===== src/rtl/hearing_aid_pkg.sv =====
// Shared constants and types for the hearing-aid audio path (Q1.15 samples).
// Holds the compressor stage state encoding and the sample saturation helper.
package hearing_aid_pkg;

  localparam int SAMPLE_W  = 16;
  localparam int DIV_STEPS = 16;

  localparam logic [SAMPLE_W-1:0]        UNITY_Q15  = 16'd32767;
  localparam logic signed [SAMPLE_W-1:0] SAMPLE_MAX = 16'sh7FFF;
  localparam logic signed [SAMPLE_W-1:0] SAMPLE_MIN = 16'sh8000;

  typedef enum logic [2:0] {
    S_IDLE,
    S_ENV,
    S_DIV,
    S_APPLY,
    S_OUT
  } comp_state_t;

  function automatic logic signed [SAMPLE_W-1:0] sat_sample(input logic signed [31:0] v);
    logic signed [SAMPLE_W-1:0] r;
    if (v > 32'sd32767) begin
      r = SAMPLE_MAX;
    end else if (v < -32'sd32768) begin
      r = SAMPLE_MIN;
    end else begin
      r = v[SAMPLE_W-1:0];
    end
    return r;
  endfunction

endpackage


===== src/rtl/seq_divider_if.sv =====
// Start/done handshake between the compressor FSM and its sequential divider.
// start is a one-cycle pulse; done pulses once the quotient is final.
interface seq_divider_if;
  import hearing_aid_pkg::*;

  logic                start;
  logic [SAMPLE_W-1:0] rem_init;
  logic [SAMPLE_W-1:0] dividend;
  logic [SAMPLE_W-1:0] divisor;
  logic [SAMPLE_W-1:0] quotient;
  logic                done;

  modport master (output start, rem_init, dividend, divisor, input  quotient, done);
  modport slave  (input  start, rem_init, dividend, divisor, output quotient, done);

endinterface


===== src/rtl/seq_divider.sv =====
// Restoring divider of {rem_init,dividend} by divisor, one quotient bit per cycle.
// Fixed 16 cycles start->done; no backpressure, a new start restarts it; needs rem_init < divisor.
module seq_divider
  import hearing_aid_pkg::*;
(
  input  logic         clk,
  input  logic         rst_n,
  seq_divider_if.slave div
);

  localparam int CNT_W = $clog2(DIV_STEPS);

  logic [SAMPLE_W-1:0] r_rem;
  logic [SAMPLE_W-1:0] r_dvd;
  logic [SAMPLE_W-1:0] r_dvs;
  logic [SAMPLE_W-1:0] r_quo;
  logic [CNT_W-1:0]    r_cnt;
  logic                r_busy;
  logic                r_done;

  logic [SAMPLE_W-1:0] w_rem_src;
  logic [SAMPLE_W-1:0] w_dvd_src;
  logic [SAMPLE_W-1:0] w_dvs_src;
  logic [SAMPLE_W-1:0] w_quo_src;
  logic [SAMPLE_W:0]   w_trial;
  logic                w_fits;
  logic [SAMPLE_W-1:0] w_rem_nxt;
  logic [SAMPLE_W-1:0] w_dvd_nxt;
  logic [SAMPLE_W-1:0] w_quo_nxt;

  // The start cycle already performs the first iteration straight from the operands.
  always_comb begin
    w_rem_src = r_rem;
    w_dvd_src = r_dvd;
    w_dvs_src = r_dvs;
    w_quo_src = r_quo;
    if (div.start) begin
      w_rem_src = div.rem_init;
      w_dvd_src = div.dividend;
      w_dvs_src = div.divisor;
      w_quo_src = '0;
    end
    w_trial   = {w_rem_src, w_dvd_src[SAMPLE_W-1]};
    w_fits    = (w_trial >= {1'b0, w_dvs_src});
    w_rem_nxt = w_fits ? SAMPLE_W'(w_trial - {1'b0, w_dvs_src}) : w_trial[SAMPLE_W-1:0];
    w_quo_nxt = {w_quo_src[SAMPLE_W-2:0], w_fits};
    w_dvd_nxt = {w_dvd_src[SAMPLE_W-2:0], 1'b0};
  end

  always_ff @(posedge clk or negedge rst_n) begin
    if (!rst_n) begin
      r_rem  <= '0;
      r_dvd  <= '0;
      r_dvs  <= '0;
      r_quo  <= '0;
      r_cnt  <= '0;
      r_busy <= 1'b0;
      r_done <= 1'b0;
    end else begin
      r_done <= 1'b0;
      if (div.start || r_busy) begin
        r_rem <= w_rem_nxt;
        r_dvd <= w_dvd_nxt;
        r_quo <= w_quo_nxt;
        if (div.start) begin
          r_dvs  <= div.divisor;
          r_cnt  <= CNT_W'(1);
          r_busy <= 1'b1;
        end else begin
          r_cnt <= r_cnt + CNT_W'(1);
          if (r_cnt == CNT_W'(DIV_STEPS - 1)) begin
            r_busy <= 1'b0;
            r_done <= 1'b1;
          end
        end
      end
    end
  end

  assign div.quotient = r_quo;
  assign div.done     = r_done;

endmodule


===== src/rtl/dynamic_range_compressor_stage.sv =====
// Feed-forward compressor: envelope follower, knee/ratio gain via sequential divide, Q1.15 apply.
// Fixed latency: accept edge N -> audio_ready after edge N+19; no backpressure, busy arrivals set overrun.
module dynamic_range_compressor_stage
  import hearing_aid_pkg::*;
#(
  parameter int THRESHOLD     = 8192,
  parameter int ATTACK_SHIFT  = 2,
  parameter int RELEASE_SHIFT = 6,
  parameter int RATIO_SHIFT   = 2
) (
  input  logic                       clk,
  input  logic                       rst_n,
  input  logic signed [SAMPLE_W-1:0] audio_in,
  input  logic                       audio_valid,
  output logic signed [SAMPLE_W-1:0] audio_out,
  output logic                       audio_ready,
  output logic                       overrun
);

  localparam logic [SAMPLE_W-1:0] THR = SAMPLE_W'(THRESHOLD);

  comp_state_t                r_state;
  comp_state_t                w_state_nxt;
  logic signed [SAMPLE_W-1:0] r_x;
  logic [SAMPLE_W-1:0]        r_env;
  logic signed [SAMPLE_W-1:0] r_result;
  logic signed [SAMPLE_W-1:0] r_out;
  logic                       r_ready;
  logic                       r_overrun;

  logic                       w_accept;
  logic                       w_drop;
  logic [SAMPLE_W-1:0]        w_mag;
  logic [SAMPLE_W-1:0]        w_env_nxt;
  logic [SAMPLE_W-1:0]        w_num;
  logic [SAMPLE_W-1:0]        w_gain;
  logic signed [31:0]         w_x_ext;
  logic signed [31:0]         w_gain_ext;

  seq_divider_if u_div_if ();

  seq_divider u_div (
    .clk   (clk),
    .rst_n (rst_n),
    .div   (u_div_if)
  );

  assign w_accept = (r_state == S_IDLE) && audio_valid;
  assign w_drop   = (r_state != S_IDLE) && audio_valid;

  // |x| with -32768 folded onto 32767 so the envelope stays within 15 bits.
  always_comb begin
    w_mag = r_x;
    if (r_x == SAMPLE_MIN) begin
      w_mag = SAMPLE_MAX;
    end else if (r_x[SAMPLE_W-1]) begin
      w_mag = -r_x;
    end
  end

  always_comb begin
    w_env_nxt = r_env;
    if (w_mag > r_env) begin
      w_env_nxt = r_env + ((w_mag - r_env) >> ATTACK_SHIFT);
    end else begin
      w_env_nxt = r_env - ((r_env - w_mag) >> RELEASE_SHIFT);
    end
  end

  // num <= env always holds, so (num<<15)/env fits 16 quotient bits.
  always_comb begin
    w_num = w_env_nxt;
    if (w_env_nxt > THR) begin
      w_num = THR + ((w_env_nxt - THR) >> RATIO_SHIFT);
    end
  end

  // The divide is launched from ENV using the envelope being written this cycle.
  assign u_div_if.start    = (r_state == S_ENV);
  assign u_div_if.rem_init = {1'b0, w_num[SAMPLE_W-1:1]};
  assign u_div_if.dividend = {w_num[0], {(SAMPLE_W-1){1'b0}}};
  assign u_div_if.divisor  = w_env_nxt;

  always_comb begin
    w_gain = UNITY_Q15;
    if (r_env > THR) begin
      w_gain = (u_div_if.quotient > UNITY_Q15) ? UNITY_Q15 : u_div_if.quotient;
    end
  end

  assign w_x_ext    = 32'(r_x);
  assign w_gain_ext = {16'b0, w_gain};

  always_comb begin
    w_state_nxt = r_state;
    unique case (r_state)
      S_IDLE:  if (audio_valid) w_state_nxt = S_ENV;
      S_ENV:   w_state_nxt = S_DIV;
      S_DIV:   if (u_div_if.done) w_state_nxt = S_APPLY;
      S_APPLY: w_state_nxt = S_OUT;
      S_OUT:   w_state_nxt = S_IDLE;
      default: w_state_nxt = S_IDLE;
    endcase
  end

  always_ff @(posedge clk or negedge rst_n) begin
    if (!rst_n) begin
      r_state   <= S_IDLE;
      r_x       <= '0;
      r_env     <= '0;
      r_result  <= '0;
      r_out     <= '0;
      r_ready   <= 1'b0;
      r_overrun <= 1'b0;
    end else begin
      r_state <= w_state_nxt;
      r_ready <= (r_state == S_OUT);
      if (w_accept) begin
        r_x <= audio_in;
      end
      if (r_state == S_ENV) begin
        r_env <= w_env_nxt;
      end
      if (r_state == S_APPLY) begin
        r_result <= sat_sample((w_x_ext * w_gain_ext) >>> 15);
      end
      if (r_state == S_OUT) begin
        r_out <= r_result;
      end
      if (w_drop) begin
        r_overrun <= 1'b1;
      end
    end
  end

  assign audio_out   = r_out;
  assign audio_ready = r_ready;
  assign overrun     = r_overrun;

endmodule


===== config.mk =====
export PLATFORM = ihp-sg13g2
export DESIGN_NAME = dynamic_range_compressor_stage
export DESIGN_NICKNAME = d
export VERILOG_FILES = /design/src/rtl/hearing_aid_pkg.sv /design/src/rtl/seq_divider_if.sv /design/src/rtl/seq_divider.sv /design/src/rtl/dynamic_range_compressor_stage.sv
export SDC_FILE = /design/constraint.sdc
export NUM_CORES = 1
export LEC_CHECK = 0
export BUFFER_PORTS_ARGS = -buffer_cell sg13g2_buf_2
export CAP_MARGIN = 20
export CORE_MARGIN = 20
export CORE_UTILIZATION = 55
export DETAILED_ROUTE_END_ITERATION = 8
export HOLD_SLACK_MARGIN = 0.1
export PLACE_DENSITY = 0.83
export RECOVER_POWER = 50
export SYNTH_ARGS = -nofsm -noshare
export SYNTH_HDL_FRONTEND = slang
export SYNTH_SLANG_ARGS = --single-unit

===== constraint.sdc =====
create_clock -name clk -period 6 [get_ports clk]
set_input_delay 1.2 -clock clk [delete_from_list [all_inputs] [get_ports clk]]
set_output_delay 1.2 -clock clk [all_outputs]
set_load 0.01 [all_outputs]

[Word level (Yosys, flattened, before mapping)]
Index checks and enable logic that the tools add are counted.
Word-level totals
  bits in registers: 138
  input port bits: 19
  output and inout bits: 18
  word-level logic and storage cells: 69
Cells by class
  $add $sub $neg: 9
  multipliers: 1
  $lt $le $gt $ge: 7
  equality and inequality tests: 8
  muxes and demuxes: 22
  reductions and logical operators: 8
Operator list (number)
  $mux 16: 12
  $sub 16x16->16: 3
  $gt 16x14->1 const B: 2
  $mul 16x17->32: 1
  $ge 17x16->1: 1
  $gt 17x16->1 const B: 1
  $lt 17x16->1 const B: 1
  $add 16x14->16: 1
  $eq 16x16->1 const B: 1
  $gt 16x15->1 const B: 1
  $gt 16x16->1: 1
  $neg 16->16: 1
  $sub 16x10->16: 1
  $sub 16x14->16 const B: 1
  $add 14x14->15 const A: 1
  $mux 15: 1
  $pmux 3 s4: 1
  $eq 3x2->1 const B: 2
  $mux 3: 2
  $mux 1: 5
  $add 4x1->4 const B: 1
  $eq 4x4->1 const B: 1
  $mux 4: 1
  $reduce_and 2->1: 2
  other kinds (9): 10

[Logic depth before layout (Yosys ltp)]
Gate-level depths: netlist of the first run.
  depth after elaboration: 12
  gate-level depth with buffers: 45

[By module]
A second synthesis of the first run with hierarchy kept.
Second synthesis, totals
  cells, all modules: 3501
  area total of the unflattened synthesis: 40801.1 um2
By module, submodules not included
  dynamic_range_compressor_stage: times used 1, cells each 2990, area each 33030.3 um2
  seq_divider: times used 1, cells each 511, area each 7770.8 um2

[Least setup slack after synthesis of the first run]
No wires, ideal clock.
  path type: register to register
  start point: register r_x[1]
  end point: register u_div.r_rem[15]
  data arrival time: 4.718 ns
  setup slack: 1.158 ns
  stages on the path, launching flop included: 43
  path buffers: 13
  cell sequence: dfrbpq_1 -> buf_2 -> nor4_1 -> buf_4 -> nand4_1 -> a221oi_1 -> buf_4 -> xnor2_1 -> nand3_1 -> buf_4 -> nor4_2 -> a21oi_2 -> or4_1 -> buf_4 -> and2_1 -> buf_8 -> mux2_1 -> xnor2_1 -> [7 not listed] -> nor4_2 -> a21o_1 -> nand2b_1 -> buf_4 -> o21ai_1 -> and3_1 -> buf_8 -> a21oi_1 -> or3_1 -> buf_2 -> a221oi_1 -> a21o_1 -> buf_2 -> o21ai_1 -> xor2_1 -> mux2_1 -> a21oi_2 -> nor2_1
On the way
  cells in the longest elaborated chain, start to end: 12
RTL lines
  start, declared: RTL line dynamic_range_compressor_stage.sv:24  | logic signed [SAMPLE_W-1:0] r_x;
  start signal, assigned: RTL line dynamic_range_compressor_stage.sv:119  | r_x <= audio_in;
  $neg 16->16: RTL line dynamic_range_compressor_stage.sv:57  | w_mag = -r_x;
  $mux 16: RTL line dynamic_range_compressor_stage.sv:56  | end else if (r_x[SAMPLE_W-1]) begin
  $mux 16 (*): RTL line dynamic_range_compressor_stage.sv:54  | if (r_x == SAMPLE_MIN) begin
  $sub 16x16->16 (on tied branches): RTL line dynamic_range_compressor_stage.sv:66, dynamic_range_compressor_stage.sv:64
  $sub 16x10->16 / $add 16x14->16 (equally long branches): RTL line dynamic_range_compressor_stage.sv:66, dynamic_range_compressor_stage.sv:64
  $mux 16 (*): RTL line dynamic_range_compressor_stage.sv:63  | if (w_mag > r_env) begin
  $sub 16x14->16: RTL line dynamic_range_compressor_stage.sv:74  | w_num = THR + ((w_env_nxt - THR) >> RATIO_SHIFT);
  $add 14x14->15: RTL line dynamic_range_compressor_stage.sv:74
  $mux 16: RTL line dynamic_range_compressor_stage.sv:73  | if (w_env_nxt > THR) begin
  $mux 16: RTL line seq_divider.sv:37  | if (div.start) begin
  $sub 16x16->16 / $ge 17x16->1 (equally long branches): RTL line seq_divider.sv:45, seq_divider.sv:44
  $mux 16 (*): RTL line seq_divider.sv:45  | w_rem_nxt = w_fits ? SAMPLE_W'(w_trial - {1'b0, w_dvs_src}) : w_trial[SAMPLE_W-1:0];
  end signal, assigned: RTL line seq_divider.sv:62  | r_rem <= w_rem_nxt;
  end, declared: RTL line seq_divider.sv:13  | logic [SAMPLE_W-1:0] r_rem;
Every way passes the cells marked *; elsewhere a longest branch is shown, timed or not.
A chain may end at the register's enable or synchronous reset.

[Final worst setup path of the first run]
  start point: register r_x[0]
  end point: register u_div.r_rem[0]
Same word-level chain as after synthesis.

==> impl_metrics.csv, run 1 <==
group,metric,value,unit
final_layout,area_growth,1.45,%
setup_path,critical_path_class,"reg -> reg",
synth,synth_area,41500,um^2
worst_hold_path,hold_end,"r_state[1]",
global_route,grt_start_max_net_pins,17,
timing,skew,0.0216,ns
setup_path,slowest_stage,"or4_1",
final_layout,fin_nets,3692,
cts,h-tree-depth,5,
setup_path,critPathMaxStageDelay,0.34,ns
synth,synth_ff_type,"dfrbpq_1",
global_route,gr-usage-all-layers,12.5,%
detailed_routing,wl,98.0,mm
setup_path,cp_num_cells,33,
detailed_routing,via_per_inst,7.03,
setup_path,r2r_slack,0.32,ns
cts,cts_tree,"built",
status,violations,"max-fanout violations",
timing,slew-limit-headroom,72.6,%
global_route,antenna_found_initial,0,
floorplanning,fp.dieW,315,um
place,dp_cells,3601,
floorplanning,dieArea,99100,um^2
worst_hold_path,worstHoldPathCells,1,
worst_hold_path,hp-class,"reg -> reg",
cts,clk_pin_slew,0.03,ns
floorplanning,dieHeight,315,um
worst_hold_path,min-delay-start,"r_state[2]",
cts,cts.sinks,123,
floorplanning,n_tap_cell,0,
setup_path,crit_fanout,7,
timing,fmax,176,MHz
final_layout,drive_gt1_share,3.65,%
floorplanning,core.rowCount,71,
synth,synthCells,3665,
setup_path,r2r_cells,33,
floorplanning,initial_core_util,56.4,%
synth,syn-mean-instance-area,11.3,um^2
timing,final.setup.worst_slack,0.324,ns
floorplanning,ios,37,
synth,synth_nets,3684,
setup_path,crit_buf_inv,4,
synth,ys_seq_elements,123,
place,placed_cell_area,40400,um^2
place,post-place-ws,0.114,ns
global_route,grt_pass1_wl,151,mm
setup_path,cp-end-kind,"register",
final_layout,design_area,42100,um^2
synth,synth.distinct_cells,40,
setup_path,crit_required,6.26,ns
final_layout,final_cell_mix,"458 x nand2_1, 369 x o21ai_1, 362 x xnor2_1, 352 x nor2_1, 341 x buf_1",
timing,finalSetupViolCount,0,
global_route,grt_pass1_vias,23600,
global_route,overflow,0,
place,place_congestion,0.563,
setup_path,cpLargestDelayFamily,"simple AND/OR/NAND/NOR gates",
detailed_routing,wire_per_inst,26.7,um
final_layout,multi_input_area,31200,um^2
detailed_routing,vias,25800,
timing,finalCritPeriodShare,94.6,%
detailed_routing,drc,0,
detailed_routing,ant_nets,0,
setup_path,start_kind,"register",
setup_path,r2r-start,"r_x[0]",
detailed_routing,drt-pass1-iter-count,5,
final_layout,regArea,6030,um^2
timing,drv_fanout,1,
cts,postCtsHoldBufs,0,
final_layout,fillers,4250,
timing,hold_violations,0,
setup_path,crit_arrival,5.93,ns
job,maxCapViolations,0,
timing,period_needed,5.68,ns
status,status,"finished with violations",
synth,yosys_warnings,1,
cts,cts_made_buffers,49,
setup_path,r2r_end,"u_div.r_rem[0]",
cts,cts_root_buf,"buf_8",
place,dp_hpwl,78.1,mm
detailed_routing,initialDrtViolationCount,2185,
final_layout,antennaDiodeCount,0,
timing,tns,0,ns
timing,finalMaxSlewViolations,0,
cts,clockBufferDepth,3,
cts,clk_latency,0.39,ns
place,port_buffers,36,
floorplanning,core,73700,um^2
synth,seq_area_frac_synth,14.5,%
timing,tightestPinTransition,0.688,ns
final_layout,layout_commonest_cell,"nand2_1",
final_layout,final_cells,3676,
-- through the flow --
stage	util [%]	hold WS [ns]
floorplan	-	0.262
global route	57.2	0.290
detailed placement	54.9	0.266
finish	57.2	0.271
CTS	56.9	0.269
global placement	54.9	0.262
-- area by class of cell --
cell class                      count  area share (%)
Multi-Input combinational cell   3011            74.0
Sequential cell                   123            14.3
Timing Repair Buffer              373            6.59
Clock buffer                       49            3.57
Inverter                          115            1.50
Clock inverter                      5          0.0646
-- worst max-delay path by stage --
stage / start / end
detailed placement: r_env[2] / r_result[14]
CTS: r_env[2] / r_result[13]
global placement: r_env[2] / r_result[13]
floorplan: r_x[1] / u_div.r_rem[15]
finish: r_x[0] / u_div.r_rem[0]
global route: r_env[2] / r_result[13]
-- sequential cells by signal (all words and copies together), names as in the netlist --
name / count
u_div.r_cnt: 4
u_div.div.quotient: 16
audio_ready: 1
u_div.r_dvs: 16
u_div.div.done: 1
r_env: 16
r_result: 16
overrun: 1
u_div.r_busy: 1
u_div.r_rem: 16
audio_out: 16
r_state: 3
r_x: 16
-- synthesized netlist by cell type (all sizes together), types with 103 or more instances --
master / count / share of area, %
a21o: 110 / 3.4
inv: 115 / 1.5
buf: 416 / 9.0
a21oi: 247 / 5.5
nor3: 103 / 2.4
nor2: 360 / 6.4
a221oi: 110 / 3.8
xnor2: 362 / 13
o21ai: 369 / 8.1
nand3: 125 / 2.7
dfrbpq: 123 / 15
nand2b: 104 / 2.3
nand2: 464 / 8.2
xor2: 119 / 4.2
and2: 108 / 2.4
-- layer usage --
metal	vias to the layer above	routed length, um	global-route usage, %
Metal3	1543	41200	19.3
Metal4	55	11300	1.01
Metal2	11800	45100	31.0
Metal5	-	435	0.0485
Metal1	12500	-	-
-- repair_timing --
item | 4_1_cts | 5_1_grt
setup buffers | 0 | 21
endpoints found under the hold margin | 0 | 0
endpoints found under the setup margin | 0 | 25
gates resized for setup | 0 | 8
-- cells by family after synthesis --
kind of cell	share of synthesized area [%]
simple gates	31.5
xor+xnor	16.8
compound gates	22.7
mux	3.85
buf+inv	10.5
flops	14.5
Power of run 1 is not shown: default switching activity piles up to over one toggle a cycle in this logic, so the estimate is an artifact.
==> run 2, diff against run 1 <==
--- a/config.mk
+++ b/config.mk
@@ -8,11 +8,12 @@
 export BUFFER_PORTS_ARGS = -buffer_cell sg13g2_buf_2
 export CAP_MARGIN = 20
 export CORE_MARGIN = 20
-export CORE_UTILIZATION = 55
+export CORE_UTILIZATION = 67
 export DETAILED_ROUTE_END_ITERATION = 8
 export HOLD_SLACK_MARGIN = 0.1
-export PLACE_DENSITY = 0.83
+export PLACE_DENSITY = 0.95
 export RECOVER_POWER = 50
 export SYNTH_ARGS = -nofsm -noshare
 export SYNTH_HDL_FRONTEND = slang
+export SYNTH_HIERARCHICAL = 1
 export SYNTH_SLANG_ARGS = --single-unit
==> run 2 against run 1 <==
The flow finishes with violations (max-fanout violations, negative setup slack). Global-route usage is 4.7 points higher. Die area fell by 17%. Maximum frequency shrank 23%. Clock skew rose by 0.0036 ns. Design area rose by 4.0%.
==> impl_metrics.csv, run 2 <==
group,metric,value,unit
timing,finalSetupViolCount,17,
timing,finalCritPeriodShare,124,%
detailed_routing,initialDrtViolationCount,3598,
detailed_routing,ant_nets,0,
final_layout,antennaDiodeCount,0,
synth,seq_area_frac_synth,16.6,%
detailed_routing,wl,116,mm
floorplanning,dieArea,82200,um^2
floorplanning,n_tap_cell,0,
timing,drv_fanout,1,
floorplanning,core.rowCount,64,
detailed_routing,drc,0,
place,post-place-ws,-0.371,ns
detailed_routing,wire_per_inst,30.4,um
global_route,overflow,0,
cts,cts_tree,"built",
global_route,grt_start_max_net_pins,17,
synth,synthTopCellsByArea,"dfrbpq_1 17%, xnor2_1 12%, o21ai_1 8.0%, nand2_1 7.9%, a21oi_1 5.8%",
setup_path,r2r_end,"u_div/r_rem[8]",
setup_path,r2r_cells,54,
timing,final.setup.worst_slack,-1.42,ns
cts,postCtsHoldBufs,0,
place,place_congestion,0.674,
synth,synth_area,40800,um^2
setup_path,crit_fanout,6,
floorplanning,dieHeight,287,um
setup_path,crit_required,6.24,ns
setup_path,path_common_cell,"o21ai_1",
timing,tightestPinTransition,0.757,ns
setup_path,critical_path_class,"reg -> reg",
floorplanning,ios,37,
synth,netlist.area_leader.share,16.6,%
global_route,grt_pass1_vias,25000,
synth,ys_seq_elements,138,
place,port_buffers,36,
floorplanning,fp.dieW,287,um
setup_path,critPathMaxStageDelay,0.35,ns
final_layout,layout_commonest_cell,"buf_1",
cts,clk_latency,0.40,ns
global_route,gr-usage-all-layers,17.2,%
status,status,"finished with violations",
setup_path,r2r_slack,-1.42,ns
setup_path,cp-end-kind,"register",
cts,h-tree-depth,5,
place,dp_hpwl,76.7,mm
timing,skew,0.0252,ns
synth,yosys-top-cells-count,"443 x nand2_1, 360 x o21ai_1, 329 x xnor2_1",
timing,hold_violations,0,
job,maxCapViolations,0,
detailed_routing,via_per_inst,7.59,
timing,slew-limit-headroom,69.8,%
global_route,grt_pass1_wl,168,mm
timing,finalMaxSlewViolations,0,
synth,synthCells,3501,
final_layout,final_cell_mix,"517 x buf_1, 434 x nand2_1, 360 x o21ai_1, 329 x xnor2_1, 266 x nor2_1",
synth,synth_ff_type,"dfrbpq_1",
synth,post-synth-top-area-cell,"dfrbpq_1",
detailed_routing,drt-pass1-iter-count,8,
cts,cts.sinks,138,
final_layout,drive_gt1_share,6.82,%
cts,clk_pin_slew,0.03,ns
setup_path,r2r-start,"r_x[2]",
worst_hold_path,hp-class,"reg -> reg",
timing,rsz0062_at_grt,"yes",
timing,period_needed,7.42,ns
synth,synth.distinct_cells,41,
cts,cts_made_buffers,49,
synth,yosys_warnings,4,
global_route,antenna_found_initial,0,
cts,cts_root_buf,"buf_8",
setup_path,crit_arrival,7.66,ns
status,violations,"max-fanout violations, negative setup slack",
detailed_routing,vias,28900,
floorplanning,initial_core_util,68.5,%
worst_hold_path,min-delay-start,"r_result[4]",
worst_hold_path,worstHoldPathCells,2,
worst_hold_path,hold_end,"r_result[4]",
final_layout,area_growth,7.43,%
final_layout,fin_nets,3821,
cts,clockBufferDepth,3,
synth,yosysMostFrequentCell,"nand2_1",
setup_path,start_kind,"register",
synth,syn-mean-instance-area,11.7,um^2
setup_path,slowest_stage,"or4_2",
floorplanning,core,59600,um^2
timing,fmax,135,MHz
run 2: changes by cell type after synthesis, moves of 14 or more:
cell | previous run | this run
a21oi_1 | 239 | 263
buf_1 | 276 | 246
a221oi_1 | 110 | 77
nor2b_1 | 48 | 65
dfrbpq_1 | 123 | 138
nand2b_1 | 104 | 90
nor4_1 | 23 | 41
xnor2_1 | 362 | 329
nand2_1 | 459 | 443
and2_1 | 108 | 91
nor2_1 | 353 | 274
run 2: worst max-delay path by stage:
stage,from,to,slack [ns]
after floorplan,r_x[5],u_div/r_rem[4],0.16
after CTS,r_x[1],u_div/r_rem[0],0.002
after detailed placement,r_x[0],u_div/r_rem[10],-0.37
after global placement,r_x[1],u_div/r_rem[4],0.01
after global routing,r_x[2],u_div/r_rem[7],-1.48
final,r_x[2],u_div/r_rem[8],-1.42
run 2: cells by family after synthesis:
group                  after synthesis  share of synthesized area, %
AND/OR/NAND/NOR                   1452                          31.1
AO/OA/AOI/OAI                      890                          22.2
buffers and inverters              494                          10.6
XOR/XNOR                           435                          15.5
flip-flops                         138                          16.6
multiplexers                        91                          4.06
other                                1                        0.0178
run 2: routing by layer:
| metal | global-route usage, % | routed length, um |
|---|---|---|
| Metal3 | 23.4 | 42600 |
| Metal4 | 5.89 | 24400 |
| Metal5 | 0.139 | 1670 |
| Metal2 | 41.9 | 47100 |
run 2: critical path: cells and delay by family (launching register included):
family                 cells  cell delay (ns)
XOR/XNOR                   2             0.23
flip-flops                 1             0.20
AND/OR/NAND/NOR           12             1.83
buffers and inverters     17             1.94
AO/OA/AOI/OAI             22             2.85
multiplexers               1             0.20
run 2: metrics by stage:
| stage | hold WS (ns) | setup TNS (ns) | area (um^2) | instances | util, % |
|---|---|---|---|---|---|
| final | 0.285 | -22.78 | 43800 | 3810 | 73.6 |
| after global routing | 0.300 | -24.11 | 43800 | 3810 | 73.6 |
| after CTS | 0.283 | 0 | 43000 | 3736 | 72.1 |
| after detailed placement | 0.277 | -4.62 | 40400 | 3562 | 67.8 |
| after global placement | 0.271 | 0 | 40400 | 3562 | 67.8 |
| after floorplan | 0.256 | 0 | 40900 | 3518 | - |
run 2: timing repair:
item / 4_1_cts / 5_1_grt
pin swaps: 50 / 84
setup buffers: 116 / 87
resized for setup: 34 / 62
setup endpoints to repair: 17 / 26
run 2: cell type report:
cell class	count	area, um^2
fill	2632	15700
timing repair buffer	615	4790
sequential	138	6770
tie	18	131
multi-input combinational	2868	30000
inverter	112	617
clock buffer	49	1500
clock inverter	10	54.4
Power of run 2 is left out for the same reason.
